`config.mk`:
```
export PLATFORM = ihp-sg13g2
export DESIGN_NAME = id_ex_stage_flat
export DESIGN_NICKNAME = d
export VERILOG_FILES = /design/src/rtl/id_ex_stage_pkg.sv /design/src/rtl/id_ex_stage_if.sv /design/src/rtl/id_ex_stage_operand_fwd_mux.sv /design/src/rtl/id_ex_stage.sv /design/src/flat_wrapper.sv
export SDC_FILE = /design/constraint.sdc
export NUM_CORES = 1
export LEC_CHECK = 0
export BUFFER_PORTS_ARGS = -buffer_cell sg13g2_buf_2
export CAP_MARGIN = 20
export CORE_MARGIN = 20
export CORE_UTILIZATION = 30
export DETAILED_ROUTE_END_ITERATION = 8
export GPL_TIMING_DRIVEN = 1
export PLACE_DENSITY_LB_ADDON = 0.2
export SLEW_MARGIN = 20
export SYNTH_ARGS = -nofsm -noshare
export SYNTH_HDL_FRONTEND = slang
export SYNTH_HIERARCHICAL = 1
export SYNTH_SLANG_ARGS = --single-unit
```
`constraint.sdc`:
```
create_clock -name clk -period 1.5 [get_ports clk]
set_input_delay 0.225 -clock clk [delete_from_list [all_inputs] [get_ports clk]]
set_output_delay 0.225 -clock clk [all_outputs]
set_load 0.02 [all_outputs]
```
`src/rtl/id_ex_stage_pkg.sv`:
```
// id_ex_stage_pkg: shared widths, opcodes, instruction fields and ID/EX payload type
package id_ex_stage_pkg;
  localparam int XLEN = 32;
  localparam int RADDR_W = 5;
  localparam logic [2:0] OP_ADD = 3'b000;
  localparam logic [2:0] OP_SUB = 3'b001;
  localparam logic [2:0] OP_SLL = 3'b010;
  localparam logic [2:0] OP_SLT = 3'b011;
  localparam logic [2:0] OP_XOR = 3'b100;
  localparam logic [2:0] OP_SRL = 3'b101;
  localparam logic [2:0] OP_OR  = 3'b110;
  localparam logic [2:0] OP_AND = 3'b111;
  typedef enum logic [1:0] {
    CLS_ALU_REG = 2'b00,
    CLS_ALU_IMM = 2'b01,
    CLS_LOAD    = 2'b10,
    CLS_STORE   = 2'b11
  } cls_e;
  localparam int CLS_HI = 31;
  localparam int CLS_LO = 30;
  localparam int OP_HI  = 29;
  localparam int OP_LO  = 27;
  localparam int RD_HI  = 26;
  localparam int RD_LO  = 22;
  localparam int RS1_HI = 21;
  localparam int RS1_LO = 17;
  localparam int RS2_HI = 16;
  localparam int RS2_LO = 12;
  localparam int IMM_HI = 11;
  localparam int IMM_LO = 0;
  typedef struct packed {
    logic [2:0]         opcode;
    logic [XLEN-1:0]    op_a;
    logic [XLEN-1:0]    op_b;
    logic [RADDR_W-1:0] rd;
    logic               wr_en;
    logic               is_load;
    logic               is_store;
    logic [XLEN-1:0]    store_data;
  } ex_payload_t;
  function automatic logic [XLEN-1:0] sext12(input logic [11:0] imm);
    return {{(XLEN-12){imm[11]}}, imm};
  endfunction
endpackage

```
`src/rtl/id_ex_stage_if.sv`:
```
// id_ex_stage_if: instruction-in and EX-out handshake bundle of the issue stage
interface id_ex_stage_if;
  import id_ex_stage_pkg::*;
  logic               in_valid;
  logic               in_ready;
  logic [31:0]        in_instr;
  logic               ex_valid;
  logic               ex_ready;
  logic [2:0]         ex_opcode;
  logic [XLEN-1:0]    ex_op_a;
  logic [XLEN-1:0]    ex_op_b;
  logic [RADDR_W-1:0] ex_rd;
  logic               ex_wr_en;
  logic               ex_is_load;
  logic               ex_is_store;
  logic [XLEN-1:0]    ex_store_data;
  modport master (
    input  in_valid, in_instr, ex_ready,
    output in_ready, ex_valid, ex_opcode, ex_op_a, ex_op_b, ex_rd,
           ex_wr_en, ex_is_load, ex_is_store, ex_store_data
  );
  modport slave (
    output in_valid, in_instr, ex_ready,
    input  in_ready, ex_valid, ex_opcode, ex_op_a, ex_op_b, ex_rd,
           ex_wr_en, ex_is_load, ex_is_store, ex_store_data
  );
endinterface

```
`src/rtl/id_ex_stage_operand_fwd_mux.sv`:
```
// operand_fwd_mux: picks the freshest value of one source register (MEM > WB > regfile, r0 = 0)
module operand_fwd_mux
  import id_ex_stage_pkg::*;
(
  input  logic [RADDR_W-1:0] rs,
  input  logic [XLEN-1:0]    rf_data,
  input  logic               mem_wr_en,
  input  logic [RADDR_W-1:0] mem_rd,
  input  logic [XLEN-1:0]    mem_data,
  input  logic               wb_wr_en,
  input  logic [RADDR_W-1:0] wb_rd,
  input  logic [XLEN-1:0]    wb_data,
  output logic [XLEN-1:0]    value
);
  // younger producer wins; r0 never forwards
  always_comb value = (rs == '0) ? '0 :
                      (mem_wr_en && mem_rd == rs) ? mem_data :
                      (wb_wr_en && wb_rd == rs) ? wb_data : rf_data;
endmodule

```
`src/rtl/id_ex_stage.sv`:
```
// id_ex_stage: decode, operand forwarding, load-use stall and ID/EX pipeline register
module id_ex_stage
  import id_ex_stage_pkg::*;
(
  input  logic               clk,
  input  logic               rst_n,
  input  logic               flush,
  output logic [RADDR_W-1:0] rf_rs1_addr,
  output logic [RADDR_W-1:0] rf_rs2_addr,
  input  logic [XLEN-1:0]    rf_rs1_data,
  input  logic [XLEN-1:0]    rf_rs2_data,
  input  logic               mem_wr_en,
  input  logic [RADDR_W-1:0] mem_rd,
  input  logic               mem_is_load,
  input  logic [XLEN-1:0]    mem_data,
  input  logic               wb_wr_en,
  input  logic [RADDR_W-1:0] wb_rd,
  input  logic [XLEN-1:0]    wb_data,
  id_ex_stage_if.master      bus
);
  cls_e               cls;
  logic [2:0]         op;
  logic [RADDR_W-1:0] rd, rs1, rs2;
  logic [11:0]        imm;
  logic               rs2_used, haz1, haz2, hazard, adv, take;
  logic [XLEN-1:0]    fwd1, fwd2;
  ex_payload_t        new_payload, payload_d, payload_q;
  logic               ex_valid_d, ex_valid_q;
  // split the instruction word into its fields
  always_comb begin
    cls = cls_e'(bus.in_instr[CLS_HI:CLS_LO]);
    op  = bus.in_instr[OP_HI:OP_LO];
    rd  = bus.in_instr[RD_HI:RD_LO];
    rs1 = bus.in_instr[RS1_HI:RS1_LO];
    rs2 = bus.in_instr[RS2_HI:RS2_LO];
    imm = bus.in_instr[IMM_HI:IMM_LO];
    rs2_used = (cls == CLS_ALU_REG) || (cls == CLS_STORE);
  end
  assign rf_rs1_addr = rs1;
  assign rf_rs2_addr = rs2;
  operand_fwd_mux u_fwd1 (
    .rs(rs1), .rf_data(rf_rs1_data),
    .mem_wr_en(mem_wr_en), .mem_rd(mem_rd), .mem_data(mem_data),
    .wb_wr_en(wb_wr_en), .wb_rd(wb_rd), .wb_data(wb_data),
    .value(fwd1)
  );
  operand_fwd_mux u_fwd2 (
    .rs(rs2), .rf_data(rf_rs2_data),
    .mem_wr_en(mem_wr_en), .mem_rd(mem_rd), .mem_data(mem_data),
    .wb_wr_en(wb_wr_en), .wb_rd(wb_rd), .wb_data(wb_data),
    .value(fwd2)
  );
  // load-use: a load in EX or MEM cannot forward yet, so the consumer must wait
  always_comb begin
    haz1 = (rs1 != '0) &&
           ((ex_valid_q && payload_q.is_load && payload_q.rd == rs1) ||
            (mem_is_load && mem_wr_en && mem_rd == rs1));
    haz2 = rs2_used && (rs2 != '0) &&
           ((ex_valid_q && payload_q.is_load && payload_q.rd == rs2) ||
            (mem_is_load && mem_wr_en && mem_rd == rs2));
    hazard = bus.in_valid && (haz1 || haz2);
    adv = !ex_valid_q || bus.ex_ready;
    take = !flush && adv && bus.in_valid && !hazard;
    bus.in_ready = adv && !hazard && !flush;
  end
  // build the EX payload; memory ops reuse the adder for address generation
  always_comb begin
    new_payload = '0;
    new_payload.opcode = cls[1] ? OP_ADD : op;
    new_payload.op_a = fwd1;
    new_payload.op_b = (cls == CLS_ALU_REG) ? fwd2 : sext12(imm);
    new_payload.rd = rd;
    new_payload.wr_en = (cls != CLS_STORE) && (rd != '0);
    new_payload.is_load = cls == CLS_LOAD;
    new_payload.is_store = cls == CLS_STORE;
    new_payload.store_data = (cls == CLS_STORE) ? fwd2 : '0;
    payload_d = take ? new_payload : payload_q;
    ex_valid_d = flush ? 1'b0 : adv ? take : ex_valid_q;
  end
  // ID/EX register: holds bit-for-bit while EX back-pressures
  always_ff @(posedge clk or negedge rst_n) begin
    if (!rst_n) begin
      payload_q <= '0;
      ex_valid_q <= 1'b0;
    end else begin
      payload_q <= payload_d;
      ex_valid_q <= ex_valid_d;
    end
  end
  assign bus.ex_valid      = ex_valid_q;
  assign bus.ex_opcode     = payload_q.opcode;
  assign bus.ex_op_a       = payload_q.op_a;
  assign bus.ex_op_b       = payload_q.op_b;
  assign bus.ex_rd         = payload_q.rd;
  assign bus.ex_wr_en      = payload_q.wr_en;
  assign bus.ex_is_load    = payload_q.is_load;
  assign bus.ex_is_store   = payload_q.is_store;
  assign bus.ex_store_data = payload_q.store_data;
endmodule

```
`src/flat_wrapper.sv`:
```
// flat-port wrapper written by rule: the top's interface ports become plain ports
module id_ex_stage_flat import id_ex_stage_pkg::*;
  (clk, rst_n, flush, rf_rs1_addr, rf_rs2_addr, rf_rs1_data, rf_rs2_data, mem_wr_en, mem_rd, mem_is_load, mem_data, wb_wr_en, wb_rd, wb_data, bus_in_valid, bus_in_instr, bus_ex_ready, bus_in_ready, bus_ex_valid, bus_ex_opcode, bus_ex_op_a, bus_ex_op_b, bus_ex_rd, bus_ex_wr_en, bus_ex_is_load, bus_ex_is_store, bus_ex_store_data);
  id_ex_stage_if bus_i ();
  input  logic clk;
  input  logic rst_n;
  input  logic flush;
  output logic [RADDR_W-1:0] rf_rs1_addr;
  output logic [RADDR_W-1:0] rf_rs2_addr;
  input  logic [XLEN-1:0] rf_rs1_data;
  input  logic [XLEN-1:0] rf_rs2_data;
  input  logic mem_wr_en;
  input  logic [RADDR_W-1:0] mem_rd;
  input  logic mem_is_load;
  input  logic [XLEN-1:0] mem_data;
  input  logic wb_wr_en;
  input  logic [RADDR_W-1:0] wb_rd;
  input  logic [XLEN-1:0] wb_data;
  input wire logic [$bits(bus_i.in_valid)-1:0] bus_in_valid;
  input wire logic [$bits(bus_i.in_instr)-1:0] bus_in_instr;
  input wire logic [$bits(bus_i.ex_ready)-1:0] bus_ex_ready;
  output wire logic [$bits(bus_i.in_ready)-1:0] bus_in_ready;
  output wire logic [$bits(bus_i.ex_valid)-1:0] bus_ex_valid;
  output wire logic [$bits(bus_i.ex_opcode)-1:0] bus_ex_opcode;
  output wire logic [$bits(bus_i.ex_op_a)-1:0] bus_ex_op_a;
  output wire logic [$bits(bus_i.ex_op_b)-1:0] bus_ex_op_b;
  output wire logic [$bits(bus_i.ex_rd)-1:0] bus_ex_rd;
  output wire logic [$bits(bus_i.ex_wr_en)-1:0] bus_ex_wr_en;
  output wire logic [$bits(bus_i.ex_is_load)-1:0] bus_ex_is_load;
  output wire logic [$bits(bus_i.ex_is_store)-1:0] bus_ex_is_store;
  output wire logic [$bits(bus_i.ex_store_data)-1:0] bus_ex_store_data;
  assign bus_i.in_valid = bus_in_valid;
  assign bus_i.in_instr = bus_in_instr;
  assign bus_i.ex_ready = bus_ex_ready;
  assign bus_in_ready = bus_i.in_ready;
  assign bus_ex_valid = bus_i.ex_valid;
  assign bus_ex_opcode = bus_i.ex_opcode;
  assign bus_ex_op_a = bus_i.ex_op_a;
  assign bus_ex_op_b = bus_i.ex_op_b;
  assign bus_ex_rd = bus_i.ex_rd;
  assign bus_ex_wr_en = bus_i.ex_wr_en;
  assign bus_ex_is_load = bus_i.ex_is_load;
  assign bus_ex_is_store = bus_i.ex_is_store;
  assign bus_ex_store_data = bus_i.ex_store_data;
  id_ex_stage u_core (.clk(clk), .rst_n(rst_n), .flush(flush), .rf_rs1_addr(rf_rs1_addr), .rf_rs2_addr(rf_rs2_addr), .rf_rs1_data(rf_rs1_data), .rf_rs2_data(rf_rs2_data), .mem_wr_en(mem_wr_en), .mem_rd(mem_rd), .mem_is_load(mem_is_load), .mem_data(mem_data), .wb_wr_en(wb_wr_en), .wb_rd(wb_rd), .wb_data(wb_data), .bus(bus_i));
endmodule
```
Word-level counts from Yosys, hierarchy flattened:

Cells that the tools add are included.
Widths: inputs -> output; s select.

* reduce and logical (&&, ||, !) cells: 35
* multiplexer cells: 11
* equal/unequal tests: 9

Operators by type and width (count)
* $mux 32: 8
* $eq 5x5->1: 6
* $logic_and 1x1->1: 20
* $reduce_bool 5->1: 3
* $logic_not 5->1: 2
* $logic_or 1x1->1: 5
* $eq 2x2->1 const B: 2
* $logic_not 1->1: 3
* $mux 3: 1
* $logic_not 2->1: 1
* $mux 1: 2
* $ne 2x2->1 const B: 1
* $reduce_bool 2->1: 1

* output and inout port bits: 119
* bits in registers: 108
* word-level logic and storage cells: 64

Logic depth before layout (Yosys ltp):

Gate-level depths: netlist of run 1.

* depth in word-level cells: 10
* mapped depth: 9
* gate-level depth less buffers: 6

Modules after synthesis:

The synthesis of run 1 kept the hierarchy.

Modules (own cells, without submodules)
* id_ex_stage: cells each 368, instances 1, area an instance 9189.9 sq um
* operand_fwd_mux: cells each 210, instances 2, area an instance 2266.8 sq um

Worst setup path before layout of run 1:

OpenSTA, ideal clock, no wires.

* path kind: input-to-reg
* from: input bus_in_instr[12]
* to: register u_core.payload_q, in the netlist u_core/bus.ex_op_b[26]
* cell stages on the path: 8
* arrival time: 1.303 ns
* buffers on the path: 2
* library setup time: 0.123 ns
* path slack: 0.073 ns
* required time: 1.377 ns
* cells stage by stage: xor2_1 -> nor4_2 -> and2_1 -> buf_8 -> buf_8 -> a221oi_1 -> a21o_1 -> mux2_2

* elaborated cells on any way between the ends: 20
* classes of those cells: eq/ne (3); mux (4); reduce/logical (13)

RTL lines
* from (decl): line flat_wrapper.sv:20 `input wire logic [$bits(bus_i.in_instr)-1:0] bus_in_instr;`
* $eq 5x5->1: line id_ex_stage_operand_fwd_mux.sv:18 `(wb_wr_en && wb_rd == rs) ? wb_data : rf_data;`
* $logic_and 1x1->1: line id_ex_stage_operand_fwd_mux.sv:18
* $mux 32: line id_ex_stage_operand_fwd_mux.sv:18
* $mux 32: line id_ex_stage_operand_fwd_mux.sv:17 `(mem_wr_en && mem_rd == rs) ? mem_data :`
* $mux 32 (*): line id_ex_stage_operand_fwd_mux.sv:16 `always_comb value = (rs == '0) ? '0 :`
* net u_core.fwd2[26]: line id_ex_stage.sv:26 `logic [XLEN-1:0] fwd1, fwd2;`
* $mux 32 (*): line id_ex_stage.sv:71 `new_payload.op_b = (cls == CLS_ALU_REG) ? fwd2 : sext12(imm);`
* to (signal assigned): line id_ex_stage.sv:86 `payload_q <= payload_d;`
* to (decl): line id_ex_stage.sv:27 `ex_payload_t new_payload, payload_d, payload_q;`

The timed path passes the listed nets; every way through them passes the cells marked *.
A chain may end at the register's enable or synchronous reset.

Final worst setup path of run 1:

* from: register u_core.payload_q, in the netlist u_core/bus.ex_rd[4]
* to: output bus_in_ready

* cells in the longest elaborated chain, start to end: 9
* elaborated cells on any way between the ends: 13
* classes of those cells: eq/ne (2); reduce/logical (11)

Ends and longest elaborated chain
* $eq 5x5->1 (on tied branches): line id_ex_stage.sv:56, id_ex_stage.sv:59
* $logic_and 1x1->1 (on tied branches): line id_ex_stage.sv:56, id_ex_stage.sv:59
* $logic_or 1x1->1 (on tied branches): line id_ex_stage.sv:56, id_ex_stage.sv:59
* $logic_and 1x1->1 (on tied branches): line id_ex_stage.sv:55, id_ex_stage.sv:58
* $logic_or 1x1->1 (*): line id_ex_stage.sv:61 `hazard = bus.in_valid && (haz1 || haz2);`
* $logic_and 1x1->1 (*): line id_ex_stage.sv:61
* $logic_not 1->1 (*): line id_ex_stage.sv:64 `bus.in_ready = adv && !hazard && !flush;`
* $logic_and 1x1->1 (*) (2 in series): line id_ex_stage.sv:64
* to (decl): line flat_wrapper.sv:22 `output wire logic [$bits(bus_i.in_ready)-1:0] bus_in_ready;`

Mark *: on every way between the ends. The rest lies on a longest branch, timed or not.

==> impl_metrics.yaml, run 1 <==
run:
  max_cap_viol_count: 0
clock_tree:
  clock-root-buffer: "buf_8"
  clock_sinks: 108
  numCtsBuffers: 17
  clk_path_buf_depth: 2
  clk_pin_slew_worst_paths_ps: 30
  cts_tree: "done"
  clk-insertion-delay-late_ps: 300
  h-tree-depth: 4
sta:
  relSlewSlack_pct: 84.8
  clock-skew-final_ps: 3.45
  slew_viol_final: 0
  fin_crit_sh_pct: 97.8
  rsz0062_at_grt: "true"
  drv_fanout: 1
  hold_viol_final: 0
  tightest_slew_ps: 380
  layout_min_cycle_time_ps: 1470
  whs_ps: 86.4
  setup_viol: 0
  fin_setup_tns_ps: 0
  max_freq_ghz: 0.682
yosys:
  ys.warnings.count: 6
  netlist_instances: 788
  synth-seq-area-share_pct: 38.6
  syn-cell-area_mm2: 0.0137
  synth_seq_cells: 108
  syn_nets: 966
  yosys.cell_types.count: 28
  syn_avg_cell_area_um2: 17.4
drt:
  num_vias: 7551
  first_pass_iters: 4
  wl_metal2_um: 24400
  metal3_length_um: 22600
  drtIter0Drc: 373
  routed_via_density: 6.07
  wire_per_inst_um: 38.6
  route.metal4.wl_um: 1030
  routed_wl_um: 48000
  drtAntennaViolNets: 0
  drc_errors: 0
power_and_ir_drop:
  p_per_area_mw_per_mm2: 496
  vdd_drop_max_v: 0.0128
  p_leak_nw: 1720
worst_hold_path:
  hold_class: "in2reg"
  holdPathStages: 2
  hold_end: "u_core/bus.ex_valid"
  min_from: "flush"
critical_path:
  endpoint_kind: "output pin"
  crit_type: "reg2out"
  crit_cells: 7
  slowest_stage: "dfrbpq_2"
  r2r_cells: 10
  critPathRequiredTime_ps: 1270
  timing.rr.start: "u_core/bus.ex_rd[2]"
  cp_num_buf_inv: 2
  worstPathArrival_ps: 1240
  rr_endpoint: "u_core/bus.ex_wr_en"
  rrSetupSlack_ps: 60
  crit_fanout: 3
  max_stage_delay_ps: 210
  cp_cell_sequence: "buf_2, nand2_1, a221oi_1, a22oi_1, o21ai_1, a21oi_1, buf_2"
  start_kind: "flop"
  crit_family: "compound AO/OA/AOI/OAI gates"
  critPathMostFrequentCell: "buf_2"
floorplan:
  die_x_um: 254
  die_area_mm2: 0.0645
  core_area_mm2: 0.0444
  start_util_pct: 30.9
  io-pin-count: 297
  dieHeight_um: 254
  n_tap_cell: 0
  rows: 55
global_route:
  grt_max_degree: 17
  grt_pass1_vias: 8154
  grt_overflow: 0
  grt_pass1_wl_um: 67600
  antenna_found_initial: 0
  grt_use_total_pct: 9.63
place:
  routabilityCongestion: 0.613
  hpwl_um: 40300
  io_buffers: 296
finish:
  layout-drive-gt1-share_pct: 38.2
  layout_common_cells: "buf_2, mux2_1, dfrbpq_1"
  fill_cells: 2761
  fin_nets: 1420
  layout_commonest_cell: "buf_2"
  area_growth_pct: 40.3
  diodes: 0
run_status:
  failed_checks: "max-fanout violations"
  status: "finished with violations"
where the power goes:
part,switching [mW],internal [mW]
Combinational,1.15,1.18
Clock,0.922,1.61
Sequential,0.193,4.51
through the flow:
step | utilization, % | power (mW) | setup slack, ps | instance area [µm²] | cells
after global routing | 43.4 | 9.92 | -63.5 | 19300 | 1244
after floorplan | - | 5.82 | 73.3 | 13700 | 788
final | 43.4 | 9.55 | 33.6 | 19300 | 1244
after global placement | 40.9 | 7.00 | -165 | 18200 | 1209
after CTS | 42.8 | 9.59 | 20.6 | 19000 | 1235
after detailed placement | 40.9 | 7.02 | -194 | 18200 | 1210
cell type report:
class | instances | area [µm²] | share of cell area, %
Clock inverter | 4 | 21.8 | 0.113
Inverter | 66 | 359 | 1.86
Multi-Input combinational cell | 518 | 6880 | 35.7
Sequential cell | 108 | 5300 | 27.5
Clock buffer | 17 | 749 | 3.89
Timing Repair Buffer | 531 | 5950 | 30.9
cells by family after synthesis:
logic type,synth area share (%)
flops,38.6
mux,15.7
compound gates,18.9
buf+inv,11.6
simple gates,11.2
xor+xnor,4.02
how the worst max path moves through the flow:
stage	start	endpoint	slack [ps]
after floorplan	bus_in_instr[12]	u_core/bus.ex_op_b[26]	70
after global placement	bus_in_instr[12]	u_core/bus.ex_op_b[31]	-170
after detailed placement	mem_rd[3]	u_core/bus.ex_op_a[29]	-190
after CTS	u_core/bus.ex_rd[4]	bus_in_ready	20
after global routing	u_core/bus.ex_rd[4]	bus_in_ready	-60
final	u_core/bus.ex_rd[4]	bus_in_ready	30
repair_timing:
item	4_1_cts	5_1_grt
gates cloned	0	0
hold buffers	0	0
pin swaps	6	6
setup endpoints to repair	1	91
resized for setup	6	16
setup buffers	7	10
per-layer routing:
metal   track usage, %  vias up  share of wire, %
Metal1               -     3883                 -
Metal2            22.7     3514                51
Metal3            16.4      154                47
Metal4          0.0671        0               2.1
Metal5               0        -                 0
cells in the mapped netlist:
library cell	number	area share (%)
mux2_1	110	15
dfrbpq_1	108	39
o21ai_1	68	4.5
a221oi_1	67	7.1
a22oi_1	66	5.2
inv_1	66	2.6
and3_1	64	5.9
buf_1	63	3.3
and2_1	37	2.4
xor2_1	26	2.8
buf_8	23	4.0
a21o_1	21	1.9
xnor2_1	12	1.3
mux2_2	8	1.2
nor4_1	8	0.63
nor2b_1	7	0.46
nand2_1	6	0.32
dlygate4sd2_1	5	0.53
buf_16	3	0.99
nand2b_1	3	0.20
nor2_1	3	0.16
nor4_2	3	0.48
a21oi_1	2	0.13
and4_1	2	0.21
buf_4	2	0.21
nand4_1	2	0.16
or2_1	2	0.13
nand3b_1	1	0.093
state kept, by name (all words and copies together) (netlist names):
register	count
u_core/bus.ex_op_a	32
u_core/bus.ex_op_b	32
u_core/bus.ex_store_data	32
u_core/bus.ex_rd	5
u_core/bus.ex_opcode	3
u_core/bus.ex_is_load	1
u_core/bus.ex_is_store	1
u_core/bus.ex_valid	1
u_core/bus.ex_wr_en	1
Note: power is estimated with default switching activity, not from simulation.
==> run 2: changes to the inputs <==
clock period = 1.63 ns   (was 1.5 ns; I/O delays follow)
==> impl_metrics.yaml, run 2 (synthesis results as in run 1) <==
run_status:
  status: "finished with violations"
  failed_checks: "max-fanout violations"
clock_tree:
  numCtsBuffers: 17
  cts_tree: "done"
  clk_pin_slew_worst_paths_ps: 30
  clk_path_buf_depth: 2
  h-tree-depth: 4
  clock-root-buffer: "buf_8"
  clock_sinks: 108
  clk-insertion-delay-late_ps: 300
  hold_buffers: 0
finish:
  layout-drive-gt1-share_pct: 34.5
  layout_commonest_cell: "buf_2"
  fin_nets: 1355
  diodes: 0
  layout_common_cells: "buf_2, mux2_1, dfrbpq_1"
  area_growth_pct: 30.9
floorplan:
  die_x_um: 254
  rows: 55
  core_area_mm2: 0.0444
  n_tap_cell: 0
  dieHeight_um: 254
  start_util_pct: 30.9
  die_area_mm2: 0.0645
  io-pin-count: 297
place:
  dpl_worst_slack_ps: -505
  routabilityCongestion: 0.609
  hpwl_um: 39500
  io_buffers: 296
global_route:
  grt_use_total_pct: 9.42
  grt_pass1_vias: 7753
  grt_max_degree: 17
  grt_pass1_wl_um: 65900
  grt_overflow: 0
  antenna_found_initial: 0
drt:
  first_pass_iters: 4
  drtAntennaViolNets: 0
  routed_via_density: 6.15
  drtIter0Drc: 317
  num_vias: 7253
  wire_per_inst_um: 39.8
  drc_errors: 0
  routed_wl_um: 46900
critical_path:
  start_kind: "flop"
  critPathRequiredTime_ps: 1390
  worstPathArrival_ps: 1310
  crit_fanout: 4
  crit_type: "reg2out"
  endpoint_kind: "output pin"
sta:
  tightest_slew_ps: 383
  hold_viol_final: 0
  clock-skew-final_ps: 4.74
  max_freq_ghz: 0.643
  whs_ps: 93.2
  fin_crit_sh_pct: 95.5
  relSlewSlack_pct: 84.7
  layout_min_cycle_time_ps: 1560
  setup_viol: 0
  timing.final.ws_setup_ps: 73.7
  drv_fanout: 1
  slew_viol_final: 0
run:
  max_cap_viol_count: 0
power_and_ir_drop:
  pwr-share-clk_pct: 27.0
  p_leak_nw: 1770
  internal_power_mw: 6.57
  seq_power_share_pct: 50.2
  p_comb_share_pct: 22.8
  p_switching_mw: 2.04
  switching_share_pct: 23.7
  p_per_area_mw_per_mm2: 479
  p_total_mw: 8.61
  vdd_drop_max_v: 0.00671
worst_hold_path:
  hold_class: "in2reg"
run 2: path summary, 6_finish.rpt:
| check | cells past startpoint | slack, ps | end | from |
|---|---|---|---|---|
| hold reg to reg | 1 | 310 | u_core/bus.ex_store_data[21] | u_core/bus.ex_store_data[21] |
| max in group asynchronous | 3 | 900 | u_core/bus.ex_op_a[6] | rst_n |
| setup reg to reg | 8 | 120 | u_core/bus.ex_op_a[6] | u_core/bus.ex_rd[0] |
| hold / removal | 2 | 90 | u_core/bus.ex_valid | flush |
| setup / recovery | 7 | 70 | bus_in_ready | u_core/bus.ex_rd[0] |
| min in group asynchronous | 1 | 230 | u_core/bus.ex_store_data[25] | rst_n |
run 2: area by class of cell:
class | instances | area, µm²
clock buffers | 17 | 749
clock inverters | 4 | 21.8
fillers | 2816 | 26400
inverters | 66 | 359
multi-input cells | 518 | 6860
flip-flops and latches | 108 | 5290
repair buffers | 466 | 4690
run 2: metal layers:
metal	vias up	wire length (µm)	global-route usage, %
Metal1	3749	-	-
Metal2	3398	24200	22.5
Metal3	106	22000	15.8
Metal4	0	641	0
Metal5	-	0	0
run 2: repair_timing:
item	in CTS	in global routing
setup buffers	0	0
resized for setup	2	4
setup endpoints to repair	14	11
pin swaps	0	0
run 2: through the flow:
stage | instance area [µm²] | util (%) | setup TNS, ps | instances
global placement | 17200 | 38.6 | -376 | 1157
CTS | 17900 | 40.4 | 0 | 1179
finish | 18000 | 40.5 | 0 | 1179
floorplan | 13700 | - | 0 | 788
detailed placement | 17200 | 38.7 | -5810 | 1159
global route | 18000 | 40.5 | -8.95 | 1179
run 2: critical path, cell delays in order, from the launching register on:
cell and delay (ps):
dfrbpq_1 220, xor2_1 130, nor4_2 130, a22oi_1 110, buf_1 90, o21ai_1 130, a21oi_1 100, buf_2 110
run 2: power by group through the flow:
stage          clock, mW  sequential (mW)  combinational [mW]
6_report            2.33             4.32                1.96
3_5_place_dp           0             4.36                1.97
2_1_floorplan          0             4.57               0.788
4_1_cts             2.36             4.33                1.98
5_1_grt             2.46             4.36                2.11
3_3_place_gp           0             4.36                1.95
==> run 3: changes to the inputs <==
SYNTH_HIERARCHICAL = unset   (was 1)
clock period = 1.9 ns   (was 1.63 ns; I/O delays follow)
==> impl_metrics.yaml, run 3 <==
run_status:
  status: "finished with violations"
  failed_checks: "max-fanout violations"
floorplan:
  die_x_um: 242
  n_tap_cell: 0
  dieHeight_um: 242
  core_area_mm2: 0.0396
  die_area_mm2: 0.0586
  io-pin-count: 297
  start_util_pct: 30.9
  rows: 52
sta:
  fin_setup_tns_ps: 0
  layout_min_cycle_time_ps: 1620
  drv_fanout: 1
  tightest_slew_ps: 310
  setup_viol: 0
  max_freq_ghz: 0.616
  rsz0062_at_grt: "false"
  hold_viol_final: 0
  relSlewSlack_pct: 87.6
  slew_viol_final: 0
  clock-skew-final_ps: 6.97
  fin_crit_sh_pct: 85.5
power_and_ir_drop:
  internal_power_mw: 5.39
  vdd_drop_max_v: 0.00624
  p_leak_nw: 1570
  seq_power_share_pct: 52.6
  p_switching_mw: 1.57
  pwr-share-clk_pct: 28.2
  p_per_area_mw_per_mm2: 436
  switching_share_pct: 22.6
  p_total_mw: 6.96
  p_comb_share_pct: 19.2
global_route:
  antenna_found_initial: 0
  grt_max_degree: 17
  grt_pass1_wl_um: 59400
  grt_util_metal4_pct: 0.0447
  gr-usage-metal2_pct: 21.3
  grt_use_metal3_pct: 16.5
  grt_use_total_pct: 9.35
  grt.busiest_layer: "Metal2"
  grt_pass1_vias: 7381
  grt_overflow: 0
yosys:
  synth_commonest_cells: "dfrbpq_1, o21ai_1, nand2_1"
  yosysTopAreaCellShare_pct: 43.2
  ys.warnings.count: 1
  syn-cell-area_mm2: 0.0122
  netlist_instances: 761
  yosys-top-cells-area: "dfrbpq_1, mux2_1, o21ai_1, a221oi_1, nand2_1"
  syn_nets: 939
  synth_ff_type: "dfrbpq_1"
  yosys.cell_types.count: 31
  synth_seq_cells: 108
  syn_avg_cell_area_um2: 16.1
  synth-seq-area-share_pct: 43.2
  yosysTopAreaCell: "dfrbpq_1"
  yosys.cell_count.top_type: "dfrbpq_1"
worst_hold_path:
  hold_class: "in2reg"
critical_path:
  timing.rr.start: "u_core.bus.ex_rd[0]"
  rr_endpoint: "u_core.bus.ex_rd[0]"
  slowest_stage: "dfrbpq_1"
  start_kind: "flop"
  crit_family: "compound AO/OA/AOI/OAI gates"
  cp_num_buf_inv: 1
  cp_cell_sequence: "xor2_1, nor4_1, a22oi_1, o21ai_1, a21oi_1, buf_2"
  r2r_cells: 8
  max_stage_delay_ps: 230
  rrSetupSlack_ps: 380
  endpoint_kind: "output pin"
  worstPathArrival_ps: 1340
  crit_type: "reg2out"
  endpoint: "bus_in_ready"
  crit_fanout: 5
  worstSetupStartpoint: "u_core.bus.ex_rd[0]"
  crit_cells: 6
  critPathRequiredTime_ps: 1620
finish:
  diodes: 0
  area_growth_pct: 30.4
  layout-drive-gt1-share_pct: 29.9
  layout_common_cells: "buf_2, buf_1, dfrbpq_1"
  fin_nets: 1307
  layout_commonest_cell: "buf_2"
clock_tree:
  clock_sinks: 108
  numCtsBuffers: 17
  h-tree-depth: 4
  clk_path_buf_depth: 2
  cts-resized-gates: 0
  cts_tree: "done"
  postCtsSetupBuffers: 0
  clk_pin_slew_worst_paths_ps: 30
  clock-root-buffer: "buf_8"
  clk-insertion-delay-late_ps: 310
  hold_buffers: 0
drt:
  drtAntennaViolNets: 0
  first_pass_iters: 5
  num_vias: 6952
  routed_wl_um: 42300
  drtIter0Drc: 409
  wire_per_inst_um: 37.4
  drc_errors: 0
  routed_via_density: 6.15
place:
  routabilityCongestion: 0.601
  io_buffers: 296
  hpwl_um: 36000
run:
  max_cap_viol_count: 0
-- run 3: changes by cell type after synthesis, moves of 30 or more --
| cell | delta |
|---|---|
| and3_1 | -63 |
| a22oi_1 | -63 |
| nand2_1 | +80 |
| nor3_1 | +31 |
| o21ai_1 | +38 |
| mux2_1 | -40 |
| inv_1 | -30 |
| nor2_1 | +30 |
| and2_1 | -31 |
| a21oi_1 | +38 |
-- run 3: logic make-up (layout without fill, tap and decap cells) --
group / count (synthesis) / after routing / share of synthesized area (%)
simple gates: 194 / 194 / 13.1
xor+xnor: 29 / 29 / 3.44
mux: 70 / 70 / 10.4
compound gates: 241 / 241 / 21.6
buf+inv: 119 / 489 / 8.40
flops: 108 / 108 / 43.2
-- run 3: area by class of cell --
type	count	area (µm²)
inverter	36	196
clock inverter	4	21.8
clock buffer	17	749
sequential	108	5290
multi-input combinational	534	5930
timing repair buffer	432	3780
fill	2538	23700
-- run 3: per-stage QoR --
step,std cells,hold WS [ps],util (%),area (µm²),setup slack [ps]
final,1131,116,40.3,16000,275
after global routing,1131,99.9,40.3,16000,158
after CTS,1131,95.4,40.3,16000,261
after detailed placement,1110,279,38.4,15200,104
after global placement,1110,276,38.4,15200,162
after floorplan,761,322,-,12200,540
-- run 3: power by group through the flow --
| stage | clock (mW) | combinational (mW) | sequential (mW) |
|---|---|---|---|
| final | 1.96 | 1.34 | 3.66 |
| after global routing | 2.09 | 1.45 | 3.70 |
| after CTS | 2.00 | 1.35 | 3.67 |
| after detailed placement | 0 | 1.36 | 3.69 |
| after global placement | 0 | 1.35 | 3.69 |
| after floorplan | 0 | 0.498 | 3.86 |
-- run 3: how the worst min path moves through the flow --
stage               cells past startpoint                      end  slack, ps                     from
finish                                  2      u_core.bus.ex_valid        120                    flush
global route                            2      u_core.bus.ex_valid        100                    flush
CTS                                     2      u_core.bus.ex_valid        100                    flush
detailed placement                      2  u_core.bus.ex_opcode[2]        280  u_core.bus.ex_opcode[2]
global placement                        2  u_core.bus.ex_opcode[2]        280  u_core.bus.ex_opcode[2]
floorplan                               2  u_core.bus.ex_opcode[0]        320  u_core.bus.ex_opcode[0]
-- run 3: layer usage --
layer / up-vias / wire length [µm]
Metal4: 2 / 782
Metal2: 3269 / 20700
Metal3: 144 / 20800
Metal5: - / 14
Metal1: 3537 / -
